File: src/rtl/fft_pkg.sv
// Shared FFT pipeline definitions: output-reader state and the bit-reverse helper
// used for both the reorder buffer and shuffle-index generation.
package fft_pkg;

  localparam int BR_MAX_W = 16;

  typedef enum logic {
    IDLE = 1'b0,
    READ = 1'b1
  } rd_state_e;

  // Reverses the low n bits of v; bits at and above n are returned as zero.
  function automatic logic [BR_MAX_W-1:0] bitrev(input logic [BR_MAX_W-1:0] v,
                                                 input int n);
    logic [BR_MAX_W-1:0] r;
    r = '0;
    for (int i = 0; i < BR_MAX_W; i++) begin
      if (i < n) r[i] = v[n-1-i];
    end
    return r;
  endfunction

endpackage

File: src/rtl/bitrev_reorder_if.sv
// Sample stream bundle for the bit-reverse reorder stage: bit-reversed input side
// and natural-order output side.
interface bitrev_reorder_if #(
  parameter int N = 3,
  parameter int W = 16
);

  logic                in_valid;
  logic signed [W-1:0] in_re;
  logic signed [W-1:0] in_im;
  logic                out_valid;
  logic signed [W-1:0] out_re;
  logic signed [W-1:0] out_im;
  logic [N-1:0]        out_idx;
  logic                out_last;

  modport master (
    output in_valid, in_re, in_im,
    input  out_valid, out_re, out_im, out_idx, out_last
  );

  modport slave (
    input  in_valid, in_re, in_im,
    output out_valid, out_re, out_im, out_idx, out_last
  );

endinterface

File: src/rtl/reorder_ram.sv
// Simple dual-port frame buffer: one write port, one registered read port whose
// output holds when no read is issued.
module reorder_ram #(
  parameter int AW = 4,
  parameter int DW = 32
) (
  input  logic          clk,
  input  logic          rst,
  input  logic          i_we,
  input  logic [AW-1:0] i_waddr,
  input  logic [DW-1:0] i_wdata,
  input  logic          i_re,
  input  logic [AW-1:0] i_raddr,
  output logic [DW-1:0] o_rdata
);

  logic [DW-1:0] r_mem [0:(1<<AW)-1];
  logic [DW-1:0] r_rdata_p1;

  always_ff @(posedge clk) begin
    if (i_we) r_mem[i_waddr] <= i_wdata;
  end

  // read data register is cleared so the block's data outputs reset to zero
  always_ff @(posedge clk or posedge rst) begin
    if (rst) begin
      r_rdata_p1 <= '0;
    end else if (i_re) begin
      r_rdata_p1 <= r_mem[i_raddr];
    end
  end

  assign o_rdata = r_rdata_p1;

endmodule

File: src/rtl/bitrev_reorder.sv
// Double-buffered reorder stage: captures each bit-reversed SDF output frame and
// replays it in natural frequency order.
module bitrev_reorder
  import fft_pkg::*;
#(
  parameter int N = 3,
  parameter int W = 16
) (
  input  logic            clk,
  input  logic            rst,
  bitrev_reorder_if.slave io
);

  localparam logic [N-1:0] LAST_ADDR = '1;

  logic [N-1:0] r_wr_cnt;
  logic         r_wr_bank;
  logic [1:0]   r_full;
  rd_state_e    r_state;
  logic [N-1:0] r_rd_addr;
  logic         r_rd_bank;
  logic         r_vld_p1;
  logic [N-1:0] r_idx_p1;
  logic         r_last_p1;

  logic           w_wr_wrap;
  logic           w_rd_wrap;
  logic           w_rd_en;
  logic [1:0]     w_set_full;
  logic [1:0]     w_clr_full;
  logic [N-1:0]   w_wr_addr_br;
  logic [N:0]     w_wr_addr;
  logic [N:0]     w_rd_addr;
  logic [2*W-1:0] w_wdata;
  logic [2*W-1:0] w_rdata;

  assign w_wr_wrap    = io.in_valid && (r_wr_cnt == LAST_ADDR);
  assign w_rd_wrap    = (r_state == READ) && (r_rd_addr == LAST_ADDR);
  assign w_rd_en      = (r_state == READ);
  assign w_set_full   = w_wr_wrap ? (2'b01 << r_wr_bank) : 2'b00;
  assign w_clr_full   = w_rd_wrap ? (2'b01 << r_rd_bank) : 2'b00;
  assign w_wr_addr_br = N'(bitrev(BR_MAX_W'(r_wr_cnt), N));
  assign w_wr_addr    = {r_wr_bank, w_wr_addr_br};
  assign w_rd_addr    = {r_rd_bank, r_rd_addr};
  assign w_wdata      = {io.in_re, io.in_im};

  // Write side: scatter into the current bank at bit-reversed addresses
  always_ff @(posedge clk or posedge rst) begin
    if (rst) begin
      r_wr_cnt  <= '0;
      r_wr_bank <= 1'b0;
    end else if (io.in_valid) begin
      r_wr_cnt <= r_wr_cnt + 1'b1;
      if (w_wr_wrap) r_wr_bank <= ~r_wr_bank;
    end
  end

  // Writer sets and reader clears always target different banks, so both apply
  always_ff @(posedge clk or posedge rst) begin
    if (rst) begin
      r_full <= 2'b00;
    end else begin
      r_full <= (r_full & ~w_clr_full) | w_set_full;
    end
  end

  // Read side: sequential replay, then the p1 stage aligned with RAM read data
  always_ff @(posedge clk or posedge rst) begin
    if (rst) begin
      r_state   <= IDLE;
      r_rd_addr <= '0;
      r_rd_bank <= 1'b0;
      r_vld_p1  <= 1'b0;
      r_idx_p1  <= '0;
      r_last_p1 <= 1'b0;
    end else begin
      r_vld_p1  <= (r_state == READ);
      r_idx_p1  <= r_rd_addr;
      r_last_p1 <= w_rd_wrap;
      case (r_state)
        IDLE: begin
          if (r_full[r_rd_bank]) begin
            r_state   <= READ;
            r_rd_addr <= '0;
          end
        end
        READ: begin
          r_rd_addr <= r_rd_addr + 1'b1;
          if (w_rd_wrap) begin
            r_rd_bank <= ~r_rd_bank;
            r_state   <= r_full[~r_rd_bank] ? READ : IDLE;
          end
        end
        default: r_state <= IDLE;
      endcase
    end
  end

  reorder_ram #(
    .AW(N + 1),
    .DW(2 * W)
  ) u_ram (
    .clk    (clk),
    .rst    (rst),
    .i_we   (io.in_valid),
    .i_waddr(w_wr_addr),
    .i_wdata(w_wdata),
    .i_re   (w_rd_en),
    .i_raddr(w_rd_addr),
    .o_rdata(w_rdata)
  );

  assign io.out_valid = r_vld_p1;
  assign io.out_idx   = r_idx_p1;
  assign io.out_last  = r_last_p1;
  assign io.out_re    = w_rdata[2*W-1:W];
  assign io.out_im    = w_rdata[W-1:0];

endmodule

File: src/flat_wrapper.sv
// flat-port wrapper written by rule: the top's interface ports become plain ports
module bitrev_reorder_flat import fft_pkg::*;
#(
  parameter int N = 3,
  parameter int W = 16
)
  (clk, rst, io_in_valid, io_in_re, io_in_im, io_out_valid, io_out_re, io_out_im, io_out_idx, io_out_last);
  bitrev_reorder_if #(.N(N), .W(W)) io_i ();
  input  logic clk;
  input  logic rst;
  input wire logic [$bits(io_i.in_valid)-1:0] io_in_valid;
  input wire logic [$bits(io_i.in_re)-1:0] io_in_re;
  input wire logic [$bits(io_i.in_im)-1:0] io_in_im;
  output wire logic [$bits(io_i.out_valid)-1:0] io_out_valid;
  output wire logic [$bits(io_i.out_re)-1:0] io_out_re;
  output wire logic [$bits(io_i.out_im)-1:0] io_out_im;
  output wire logic [$bits(io_i.out_idx)-1:0] io_out_idx;
  output wire logic [$bits(io_i.out_last)-1:0] io_out_last;
  assign io_i.in_valid = io_in_valid;
  assign io_i.in_re = io_in_re;
  assign io_i.in_im = io_in_im;
  assign io_out_valid = io_i.out_valid;
  assign io_out_re = io_i.out_re;
  assign io_out_im = io_i.out_im;
  assign io_out_idx = io_i.out_idx;
  assign io_out_last = io_i.out_last;
  bitrev_reorder #(.N(N), .W(W)) u_core (.clk(clk), .rst(rst), .io(io_i));
endmodule
File: config.mk
export PLATFORM = ihp-sg13g2
export DESIGN_NAME = bitrev_reorder_flat
export DESIGN_NICKNAME = d
export VERILOG_FILES = /design/src/rtl/fft_pkg.sv /design/src/rtl/bitrev_reorder_if.sv /design/src/rtl/reorder_ram.sv /design/src/rtl/bitrev_reorder.sv /design/src/flat_wrapper.sv
export SDC_FILE = /design/constraint.sdc
export NUM_CORES = 1
export LEC_CHECK = 0
export ABC_AREA = 1
export BUFFER_PORTS_ARGS = -buffer_cell sg13g2_buf_4
export CAP_MARGIN = 0
export CORE_ASPECT_RATIO = 1.5
export CORE_UTILIZATION = 55
export CTS_BUF_LIST = sg13g2_buf_8
export CTS_CLUSTER_DIAMETER = 40
export CTS_CLUSTER_SIZE = 6
export DETAILED_ROUTE_END_ITERATION = 8
export PLACE_DENSITY = 0.78
export SLEW_MARGIN = 20
export SYNTH_ARGS = -nofsm -noshare
export SYNTH_HDL_FRONTEND = slang
export SYNTH_SLANG_ARGS = --single-unit
File: constraint.sdc
create_clock -name clk -period 1.2 [get_ports clk]
set_input_delay 0.12 -clock clk [delete_from_list [all_inputs] [get_ports clk]]
set_output_delay 0.12 -clock clk [all_outputs]
set_load 0.005 [all_outputs]
==> metrics.md, run 1 <==
| Metric | Value |
|---|---|
| Most common cell after layout, fill and taps aside | nand2_1 |
| Antenna Nets Post-Route | 0 |
| Metal4 routed WL | about 5600 microns |
| Clock sinks | 560 |
| Most frequent cells in the layout | nand2_1, dfrbpq_1, tiehi, o21ai_1, nand3_1 |
| CTS tree | built |
| Post-synthesis cell type count | 30 |
| Final hold vios | 0 |
| CP top delay family | simple AND/OR/NAND/NOR gates |
| Hpwl dp | 80300 microns |
| Ratio of cells with drive above 1 in the final layout | 15.2% |
| Initial DRT Pass Iterations | 5 |
| CP startpoint | u_core.r_rd_addr[1] |
| Max Cap Violations | 0 |
| GR peak layer | Metal2 |
| Clk pwr share | between 10% and 20% |
| Pint | 55.7 mW |
| Compound-Gate Fraction of Synth Area | 11.4% |
| Slowest CP cell | dfrbpq_2 |
| Cells after DPL | between 3k and 4k |
| Reg2reg start | u_core.r_rd_addr[1] |
| Synthesis-to-finish area growth | 19.9% |
| Clock edge transition at the registers on the reported setup and hold paths | 0.03 ns |
| WL final | 107000 microns |
| Final Cell Area | between 60000 and 70000 sq um |
| R2r endpoint | u_core.u_ram.o_rdata[4] |
| Metal4 GRT Util | 0.320% |
| Metal3 usage | between 10% and 20% |
| Die area | approximately 120000 sq um |
| Via density | about 5.7 |
| Die X | 283 microns |
| Finished Layout Cells | 4083 |
| Seq cells post-synth | 560 |
| H-tree Lvls | 4 |
| Layout filler cell count | 4474 |
| Via count | 23.4k |
| Row cnt | 98 |
| Maximum vdd drop | 37800 uV |
| Hold Crit Depth | 3 |
| Status | finished, violations left |
| GRT Metal2 Usage | a little under a third |
| Critical path type | reg2reg |
| Net Switching | 21.2 mW |
| I/O Buffers | 71 |
| Setup TNS | -0.00861 ns |
| Pin count of the biggest net entering global routing | 17 |
| Inserted Diodes | 0 |
| Tmin final | 1.21 ns |
| TritonCTS buffer count | 117 |
| R2r setup slk | -0.009 ns |
| Final count of pins violating max slew | 0 |
| Max-fanout violation count | 1 |
| WL Metal2 | 56100 microns |
| Stages on the worst setup path | 13 |
| RSZ-0062 raised after global routing | true |
| Crit path largest cell delay | 0.20 ns |
| WP buf/inv | 4 |
| Critical Path End | u_core.u_ram.o_rdata[4] |
| Initial Utilization | 55.3% |
| Top cell by count, worst path | nand2_2 |
| Num ports | between 70 and 80 |
| WP data arrival | 1.46 ns |
| Max clock buf depth | 3 |
| Failing checks | fanout limit, setup timing |
| Post-layout util | 66.3% |
| Clk_skew | approximately 0.01 ns |
| Global Route Usage Sum | 12.0% |
| Crit path required time | 1.46 ns |
| Worst setup EP type | register |
| Startpoint Class | register |
| R2R depth | 13 |
| Chip Height | slightly above 400 microns |
| Tcrit/Tclk final | 101% |
| Initial antenna violation count | 0 |
| Sequential fraction of the synthesis area | 54.1% |
| DRC violations left | 0 |
| Pwr Density | 1260 nW/um^2 |
| Metal3 WL | 45600 microns |
| XOR/XNOR share of the synthesized area | 0.0858% |
| Crit path cell chain | buf_8 > inv_8 > nor2_2 > buf_8 > buf_1 > nand2_2 > nand3_1 > nor2_1 > nor2b_1 > nand2_1 > nand2_2 > nand2_2 > nand2_2 |
| Tap Count | 0 |
| FMAX | 827 MHz |
| Final worst slack | -0.00861 ns |
| Leakage | 2340 nW |
| Core ar. | 91800 sq um |
| Setup violators final | 1 |
| Normalized max-slew margin | 86.9% |
| Clock Root Buffer | buf_8 |
| Vias in the first global route | 22.9k |
| Synth warnings | 1 |
| Largest family of logic cells by synthesized area | simple AND/OR/NAND/NOR gates |
| Post-detailed-route wirelength per cell | ~26 microns |
| Cell count after synthesis | ~3.1k |
| First-pass GRT wire length | 162000 microns |
| Synthesized area per cell | 16.3 sq um |
| Comb pwr share | around a third |
| Final net count | ~4.1k |
| Worst hold path class | in2reg |
| Sw Ratio | 27.6% |
| Least-Margin Pin Slew | 0.327 ns |
| Post-Syn Area | 50700 sq um |
| Clock latency on the worst-skew pair | 0.37 ns |
| CP Max Fanout | 8 |
| 1st-iter DRT viols | 1466 |
| Simple-Gate Fraction of Synth Area | 23.8% |
| Placed Instance Area | ~56000 sq um |
| Total gr overflow | 0 |
| Sequential power share | ~51% |
| Mux cell area share after synthesis | 0% |
| GP Congestion | 0.463 |
## how the worst min path moves through the flow
| stage | start | end |
|---|---|---|
| after floorplan | u_core.r_state | u_core.io.out_valid |
| after global placement | u_core.u_ram.r_mem[13][29] | u_core.u_ram.r_mem[13][29] |
| after detailed placement | u_core.u_ram.r_mem[5][25] | u_core.u_ram.r_mem[5][25] |
| after CTS | rst | u_core.u_ram.o_rdata[28] |
| after global routing | io_in_im[15] | u_core.u_ram.r_mem[11][15] |
| final | io_in_im[0] | u_core.u_ram.r_mem[5][0] |
## per-stage QoR
step | setup slack, ns | hold WS, ns | total power [mW]
2_1_floorplan | 0.0332 | 0.191 | 54.5
3_3_place_gp | -0.0579 | 0.274 | 60.7
3_5_place_dp | -0.120 | 0.279 | 61.4
4_1_cts | -0.0125 | 0.00216 | 75.1
5_1_grt | -0.0942 | 0.00211 | 80.6
6_report | -0.00861 | 0.0323 | 76.9
## what timing repair did
item                                    4_1_cts  5_1_grt
endpoints found under the setup margin       61      230
setup buffers                                 3       17
cloned                                        0        0
pin swaps                                     3       41
endpoints found under the hold margin        19        3
gates resized for setup                      33      137
hold buffers                                 10        3
## routing by layer
metal   up-vias  part of all wire (%)
Metal5        -                 0.078
Metal4        8                   5.2
Metal3      760                    42
Metal2    10700                    52
Metal1    11900                     -
## state kept, by name, indices dropped and copies added (netlist names)
| name | count |
|---|---|
| u_core.u_ram.r_mem | 512 |
| u_core.u_ram.o_rdata | 32 |
| u_core.io.out_idx | 3 |
| u_core.r_rd_addr | 3 |
| u_core.r_wr_cnt | 3 |
| u_core.r_full | 2 |
| u_core.io.out_last | 1 |
| u_core.io.out_valid | 1 |
| u_core.r_rd_bank | 1 |
| u_core.r_state | 1 |
| u_core.r_wr_bank | 1 |
## logic make-up after synthesis
kind of cell           count (synthesis)
buffers and inverters                395
XOR/XNOR                               3
AND/OR/NAND/NOR                     1513
flip-flops                           560
AO/OA/AOI/OAI                        633
other                                  1
## power groups by stage
stage	registers [mW]	clock network [mW]	logic (mW)
floorplan	38.2	0	16.3
global placement	39.2	0	21.5
detailed placement	39.3	0	22.1
CTS	39.1	13.4	22.6
global route	39.7	14.1	26.8
finish	39.2	13.4	24.3
## synthesized netlist by cell type
cell | count | share of area (%)
buf_4 | 84 | 2.4
nor3_2 | 2 | 0.064
tiehi | 1 | 0.014
nor2_2 | 8 | 0.17
xnor2_1 | 2 | 0.057
nor2_1 | 185 | 2.6
nand2b_1 | 132 | 2.4
inv_1 | 126 | 1.4
nor2b_1 | 67 | 1.2
a221oi_1 | 1 | 0.029
nor2b_2 | 2 | 0.050
o21ai_1 | 437 | 7.8
a21oi_2 | 7 | 0.20
inv_8 | 2 | 0.072
nand2_2 | 42 | 0.90
inv_4 | 2 | 0.043
buf_2 | 29 | 0.52
a21oi_1 | 188 | 3.4
nor3_1 | 16 | 0.29
buf_8 | 98 | 4.6
inv_2 | 4 | 0.057
dfrbpq_1 | 560 | 54
buf_1 | 38 | 0.54
and3_1 | 1 | 0.025
nand3_1 | 273 | 4.9
buf_16 | 11 | 0.98
inv_16 | 1 | 0.068
nand3b_1 | 1 | 0.025
xor2_1 | 1 | 0.029
nand2_1 | 784 | 11
## tightest hold or removal path: cells and delay by family
family                 cells  cell delay (ns)
AOI/OAI and AO/OA          1             0.09
buffers and inverters      2             0.16
## final cells by class
type / instances / area, sq um / share of cell area [%]
Tie cell: 512 / 3720 / 6.11
Sequential cell: 560 / 27400 / 45.1
Multi-Input combinational cell: 2149 / 18200 / 29.9
Inverter: 135 / 807 / 1.33
Clock buffer: 131 / 3090 / 5.08
Clock inverter: 19 / 131 / 0.215
Timing Repair Buffer: 577 / 7500 / 12.3
No activity file was read; power rests on OpenSTA's default activity.
==> run 2, diff against run 1 <==
SKIP_LAST_GASP = 1   (was default)
==> run 2 against run 1 <==
The run still ends with fanout limit, setup timing unresolved. Setup slack worse by 0.0015 ns. Design area fell by 0.14%. Combinational power about the same. Fmax down 0.12%. Sequential cell count is the same. Wire length decreased by 0.20%. Final cell count about the same. Core utilization is 0.093 points lower.
==> metrics.md, run 2 (synthesized netlist as in run 1, its figures left out) <==
| Metric | Value |
|---|---|
| FF/Latch Area | 27400 sq um |
| Via count | between 20k and 25k |
| Num ports | 72 |
| Normalized max-slew margin | roughly 86% |
| Clock Root Buffer | buf_8 |
| Tmin final | 1.21 ns |
| Multi-input gate area | about 18000 sq um |
| Cells after DPL | between 3k and 4k |
| Max clock buf depth | 3 |
| First-pass GRT wire length | 162000 microns |
| Pint | 55.6 mW |
| Startpoint Class | register |
| Total gr overflow | 0 |
| Final count of pins violating max slew | 0 |
| Synthesis-to-finish area growth | 19.8% |
| Max reg flops | approximately 500 |
| Row cnt | 98 |
| Initial Utilization | 55.3% |
| Min-Delay Startpoint | io_in_im[0] |
| I/O Buffers | 71 |
| Reg2reg start | u_core.r_rd_addr[1] |
| Maximum vdd drop | around 38000 uV |
| Final net count | 4085 |
| Clk pwr share | 17.4% |
| Worst Hold End | u_core.u_ram.r_mem[5][0] |
| CTS tree | built |
| CP Max Fanout | 8 |
| Final worst slack | -0.0101 ns |
| Status | finished, violations left |
| Chip Height | between 400 and 500 microns |
| Via density | 5.76 |
| Initial DRT Pass Iterations | 5 |
| Pre-CTS setup slack | -0.120 ns |
| Initial antenna violation count | 0 |
| WP data arrival | 1.46 ns |
| R2R depth | 13 |
| Hpwl dp | 80300 microns |
| Die area | about 120000 sq um |
| Leakage | 2350 nW |
| FMAX | 826 MHz |
| Net Switching | between 20 and 25 mW |
| Inserted Diodes | 0 |
| Post-detailed-route wirelength per cell | 26.3 microns |
| Clk_skew | 0.0101 ns |
| Pin count of the biggest net entering global routing | 17 |
| Vias in the first global route | 22.8k |
| Sequential power share | between 50% and 60% |
| Metal4 routed WL | 5690 microns |
| Layout filler cell count | 4481 |
| Finished Layout Cells | 4081 |
| GP Congestion | 0.463 |
| Most frequent cells in the layout | nand2_1, dfrbpq_1, tiehi, o21ai_1, nand3_1 |
| Ratio of cells with drive above 1 in the final layout | 15.1% |
| Max Cap Violations | 0 |
| Comb pwr share | 31.5% |
| WL Metal2 | around 56000 microns |
| Core ar. | 91800 sq um |
| Tap Count | 0 |
| DRC violations left | 0 |
| Top reg by flops | u_core.u_ram.r_mem |
| Tcrit/Tclk final | 101% |
| R2r endpoint | u_core.u_ram.o_rdata[4] |
| R2r setup slk | -0.01 ns |
| Clock edge transition at the registers on the reported setup and hold paths | 0.03 ns |
| Clock sinks | 560 |
| Failing checks | fanout limit, setup timing |
| Min Hold Slack | 0.0287 ns |
| WL final | around 110000 microns |
| Critical path type | reg2reg |
| Sw Ratio | about 28% |
| Worst setup EP type | register |
| Antenna Nets Post-Route | 0 |
| Crit path required time | roughly 1.5 ns |
| RSZ-0062 raised after global routing | true |
| Global Route Usage Sum | 12.0% |
| Pwr Density | about 1300 nW/um^2 |
| Max-fanout violation count | 1 |
| Setup violators final | 2 |
| Pwr Total | 76.7 mW |
| Metal3 WL | ~46000 microns |
| H-tree Lvls | 4 |
| Clock latency on the worst-skew pair | roughly 0.37 ns |
| TritonCTS buffer count | 117 |
| Final hold vios | 0 |
| Least-Margin Pin Slew | 0.345 ns |
| Die X | 283 microns |
| 1st-iter DRT viols | 1477 |
| Most common cell after layout, fill and taps aside | nand2_1 |
| Worst hold path class | in2reg |
| Hold Crit Depth | 3 |
## run 2: cell count changes in the layout (fill, tap and decap cells not counted), sizes merged
cell	change
buf	-2
## run 2: final cells by class
type	instances	area share (%)
clock buffer	131	5.09
inverter	135	1.33
sequential	560	45.2
multi-input combinational	2149	29.9
tie	512	6.12
clock inverter	19	0.215
timing repair buffer	575	12.2
## run 2: metal layers
metal   GRT usage, %  share of wire (%)  vias to the layer above
Metal1             -                  -                    11900
Metal2          30.6                 52                    10800
Metal3          18.4                 43                      808
Metal4         0.320                5.3                       12
Metal5             0              0.085                        -
## run 2: through the flow
| step | instance area [sq um] | utilization (%) | TNS, ns |
|---|---|---|---|
| floorplan | 54400 | - | 0 |
| global placement | 56200 | 61.3 | -0.388 |
| detailed placement | 56200 | 61.3 | -1.24 |
| CTS | 59800 | 65.2 | -0.0629 |
| global route | 60800 | 66.2 | -1.73 |
| finish | 60800 | 66.2 | -0.0166 |
## run 2: worst max path at each step
stage,from,end,slack [ns],cells after the start
floorplan,rst,u_core.io.out_idx[0],0.03,1
global placement,u_core.r_rd_addr[1],u_core.u_ram.o_rdata[1],-0.06,11
detailed placement,u_core.r_rd_addr[0],u_core.u_ram.o_rdata[2],-0.12,12
CTS,u_core.r_rd_addr[0],u_core.u_ram.o_rdata[2],-0.02,12
global route,u_core.r_rd_addr[1],u_core.u_ram.o_rdata[4],-0.08,13
finish,u_core.r_rd_addr[1],u_core.u_ram.o_rdata[4],-0.01,13
## run 2: power by group through the flow
| stage | logic [mW] | registers (mW) | clock network [mW] |
|---|---|---|---|
| 6_report | 24.1 | 39.2 | 13.4 |
| 5_1_grt | 26.7 | 39.7 | 14.1 |
| 4_1_cts | 22.6 | 39.1 | 13.4 |
| 3_5_place_dp | 22.1 | 39.3 | 0 |
| 3_3_place_gp | 21.5 | 39.2 | 0 |
| 2_1_floorplan | 16.3 | 38.2 | 0 |
## run 2: repair_timing
item | 4_1_cts | 5_1_grt
hold buffers | 10 | 3
hold endpoints to repair | 19 | 3
pin swaps | 3 | 39
setup buffers | 3 | 15
endpoints found under the setup margin | 61 | 232
gates resized for setup | 30 | 133
## run 2: worst max-delay path, cell delays in order (launching register included)
cell      delay (ns)
dfrbpq_2        0.20
buf_8           0.09
inv_8           0.03
nor2_2          0.12
buf_8           0.15
buf_1           0.09
nand2_2         0.05
nand3_1         0.05
nor2_1          0.04
nor2b_1         0.06
nand2_1         0.07
nand2_2         0.06
nand2_2         0.06
nand2_2         0.03
==> run 3, diff against run 2 <==
ABC_AREA = default   (was 1)
CORE_MARGIN = 17   (was default)
SETUP_SLACK_MARGIN = 0.05   (was default)
==> run 3 against run 2 <==
The run still ends with fanout limit, setup timing unresolved. Clock-buffer cell count rose by 1. Non-clock buffer count shrank 104. Register-to-register slack worse by 0.05 ns. Die area down 4.9%. Synthesized area down 4.8%. Core utilization increased by 3.2 points. Setup slack lost 0.054 ns. Synthesized cell count shrank 44%. Fmax is 4.2% lower.
==> metrics.md, run 3 <==
| Metric | Value |
|---|---|
| Hpwl dp | 61700 microns |
| Initial DRT Pass Iterations | 5 |
| Max clock buf depth | 3 |
| Via density | roughly 6 |
| Post-Syn Area | 48300 sq um |
| Max reg flops | 512 |
| Finished Layout Cells | 2682 |
| Largest area contributor in the netlist | dfrbpq_1 |
| GP Congestion | 0.458 |
| Post-synth top flop | dfrbpq_1 |
| First-pass GRT wire length | 128000 microns |
| H-tree Lvls | 4 |
| Setup violators final | 84 |
| CTS tree | built |
| Metal3 WL | ~34000 microns |
| Initial Utilization | 55.7% |
| TritonCTS buffer count | approximately 120 |
| Clock sinks | 560 |
| WL final | 86900 microns |
| I/O Buffers | 71 |
| Post-layout util | between 60% and 70% |
| Die area | 110000 sq um |
| Antenna Nets Post-Route | 0 |
| Num ports | just over 70 |
| Ratio of cells with drive above 1 in the final layout | 19.0% |
| Clk_skew | 0.0240 ns |
| Dominant cells by area after synthesis | dfrbpq_1, mux2_1, mux4_1 |
| Via count | 16.0k |
| WL Metal2 | 51200 microns |
| XOR/XNOR share of the synthesized area | 0.180% |
| Critical path type | reg2reg |
| Post-synthesis cell type count | 31 |
| Sequential fraction of the synthesis area | 56.8% |
| Max-fanout violation count | 1 |
| Final hold vios | 0 |
| Net Switching | around 17 mW |
| Layout filler cell count | 3455 |
| Most common cell after layout, fill and taps aside | mux2_1 |
| Seq cells post-synth | 560 |
| Largest family of logic cells by synthesized area | multiplexers |
| Most frequent cells in the layout | mux2_1, dfrbpq_1, tiehi, buf_8, buf_1 |
| Die X | 276 microns |
| Final worst slack | -0.0636 ns |
| Synth warnings | 1 |
| Worst setup EP type | register |
| Sw Ratio | 22.0% |
| Maximum vdd drop | 23800 uV |
| FMAX | 791 MHz |
| Least-Margin Pin Slew | 0.360 ns |
| DRC violations left | 0 |
| Top reg by flops | u_core.u_ram.r_mem |
| Pwr Density | 1320 nW/um^2 |
| Simple-Gate Fraction of Synth Area | 2.78% |
| Normalized max-slew margin | a little under nine tenths |
| WP data arrival | around 1.5 ns |
| Clk pwr share | about 17% |
| Chip Height | 397 microns |
| Leakage | ~2200 nW |
| Tmin final | 1.26 ns |
| Count leader, synth | mux2_1 |
| Synthesized area per cell | ~28 sq um |
| Compound-Gate Fraction of Synth Area | 2.35% |
| Failing checks | fanout limit, setup timing |
| Post-detailed-route wirelength per cell | approximately 32 microns |
| Post-synth top area share | 56.8% |
| Pre-CTS setup slack | -0.284 ns |
| Max Cap Violations | 0 |
| Status | finished, violations left |
| Sequential power share | around half |
| Worst hold path class | in2async |
| Pint | between 60 and 70 mW |
| Clock Root Buffer | buf_8 |
| Mux cell area share after synthesis | about 31% |
| Total gr overflow | 0 |
| Cell count after synthesis | 1749 |
| Final net count | about 2.7k |
| Pin count of the biggest net entering global routing | 17 |
| Top post-synthesis cells by count | mux2_1, dfrbpq_1, mux4_1, buf_1, buf_8 |
| Crit path required time | 1.44 ns |
| Row cnt | between 90 and 100 |
| Tcrit/Tclk final | 105% |
| Inserted Diodes | 0 |
| Startpoint Class | register |
| Clock edge transition at the registers on the reported setup and hold paths | around 0.03 ns |
| CP Max Fanout | 5 |
| 1st-iter DRT viols | 792 |
| Clock latency on the worst-skew pair | 0.38 ns |
| Vias in the first global route | 16.9k |
| Final count of pins violating max slew | 0 |
| Metal4 routed WL | 1620 microns |
| Initial antenna violation count | 0 |
| Cells after DPL | 2428 |
| Tap Count | 0 |
| Comb pwr share | a little under a third |
| Reg2reg start | u_core.r_rd_addr[0] |
| Synthesis-to-finish area growth | 24.7% |
| RSZ-0062 raised after global routing | true |
| Core ar. | 86700 sq um |
| CP startpoint | u_core.r_rd_addr[0] |
| Global Route Usage Sum | 9.96% |
run 3: area by class of cell:
| type | instances | area [sq um] | area share [%] |
|---|---|---|---|
| clock buffer | 132 | 3110 | 5.17 |
| clock inverter | 17 | 107 | 0.178 |
| inverter | 4 | 25.4 | 0.0422 |
| multi-input combinational | 986 | 17800 | 29.6 |
| sequential | 560 | 27400 | 45.6 |
| tie | 512 | 3720 | 6.17 |
| timing repair buffer | 471 | 7990 | 13.3 |
run 3: power groups by stage:
stage / Clock (mW) / Combinational, mW / Sequential, mW
2_1_floorplan: 0 / 17.9 / 39.8
3_3_place_gp: 0 / 22.0 / 40.9
3_5_place_dp: 0 / 22.5 / 41.3
4_1_cts: 13.3 / 23.4 / 41.1
5_1_grt: 14.1 / 26.5 / 41.7
6_report: 13.3 / 24.9 / 41.1
run 3: critical path, cell delays in order (launching register included):
cell,delay (ns)
dfrbpq_2,0.22
buf_16,0.10
buf_16,0.08
buf_16,0.07
buf_1,0.08
mux4_1,0.24
a221oi_1,0.24
a21oi_1,0.11
run 3: cell families after synthesis:
logic type,count (synthesis)
other cells,1
xor+xnor,6
flops,560
compound gates,105
simple gates,143
mux,732
buf+inv,202
run 3: routing by layer:
layer | up-vias | global-route usage [%] | part of all wire, %
Metal1 | 8220 | - | -
Metal2 | 7542 | 26.5 | 59
Metal3 | 255 | 14.5 | 39
Metal4 | 2 | 0.0816 | 1.9
Metal5 | - | 0 | 0.020
run 3: final timing paths:
check | slack (ns) | depth (start not counted) | endpoint
max in group asynchronous | 0.74 | 4 | u_core.u_ram.o_rdata[21]
min in group clk | 0.14 | 5 | u_core.r_wr_cnt[1]
worst min-delay path | 0.07 | 2 | u_core.r_wr_cnt[1]
worst max-delay path | -0.06 | 7 | u_core.u_ram.o_rdata[4]
worst max register to register | -0.06 | 7 | u_core.u_ram.o_rdata[4]
worst min register to register | 0.30 | 2 | u_core.u_ram.o_rdata[23]
run 3: timing repair:
action / 4_1_cts / 5_1_grt
hold buffers: 33 / 0
hold endpoints to repair: 117 / 0
gates resized for setup: 56 / 108
pin swaps: 12 / 27
setup endpoints to repair: 288 / 349
setup buffers: 9 / 63
run 3: per-stage QoR:
step	cell area, sq um	total power [mW]	hold slack (ns)	setup TNS [ns]
2_1_floorplan	52000	57.7	0.191	0
4_1_cts	58400	77.8	0.0493	-0.00483
5_1_grt	60200	82.3	0.0128	-17.98
3_5_place_dp	54100	63.8	0.290	-2.93
6_report	60200	79.4	0.0667	-1.23
3_3_place_gp	54100	62.9	0.288	-0.447
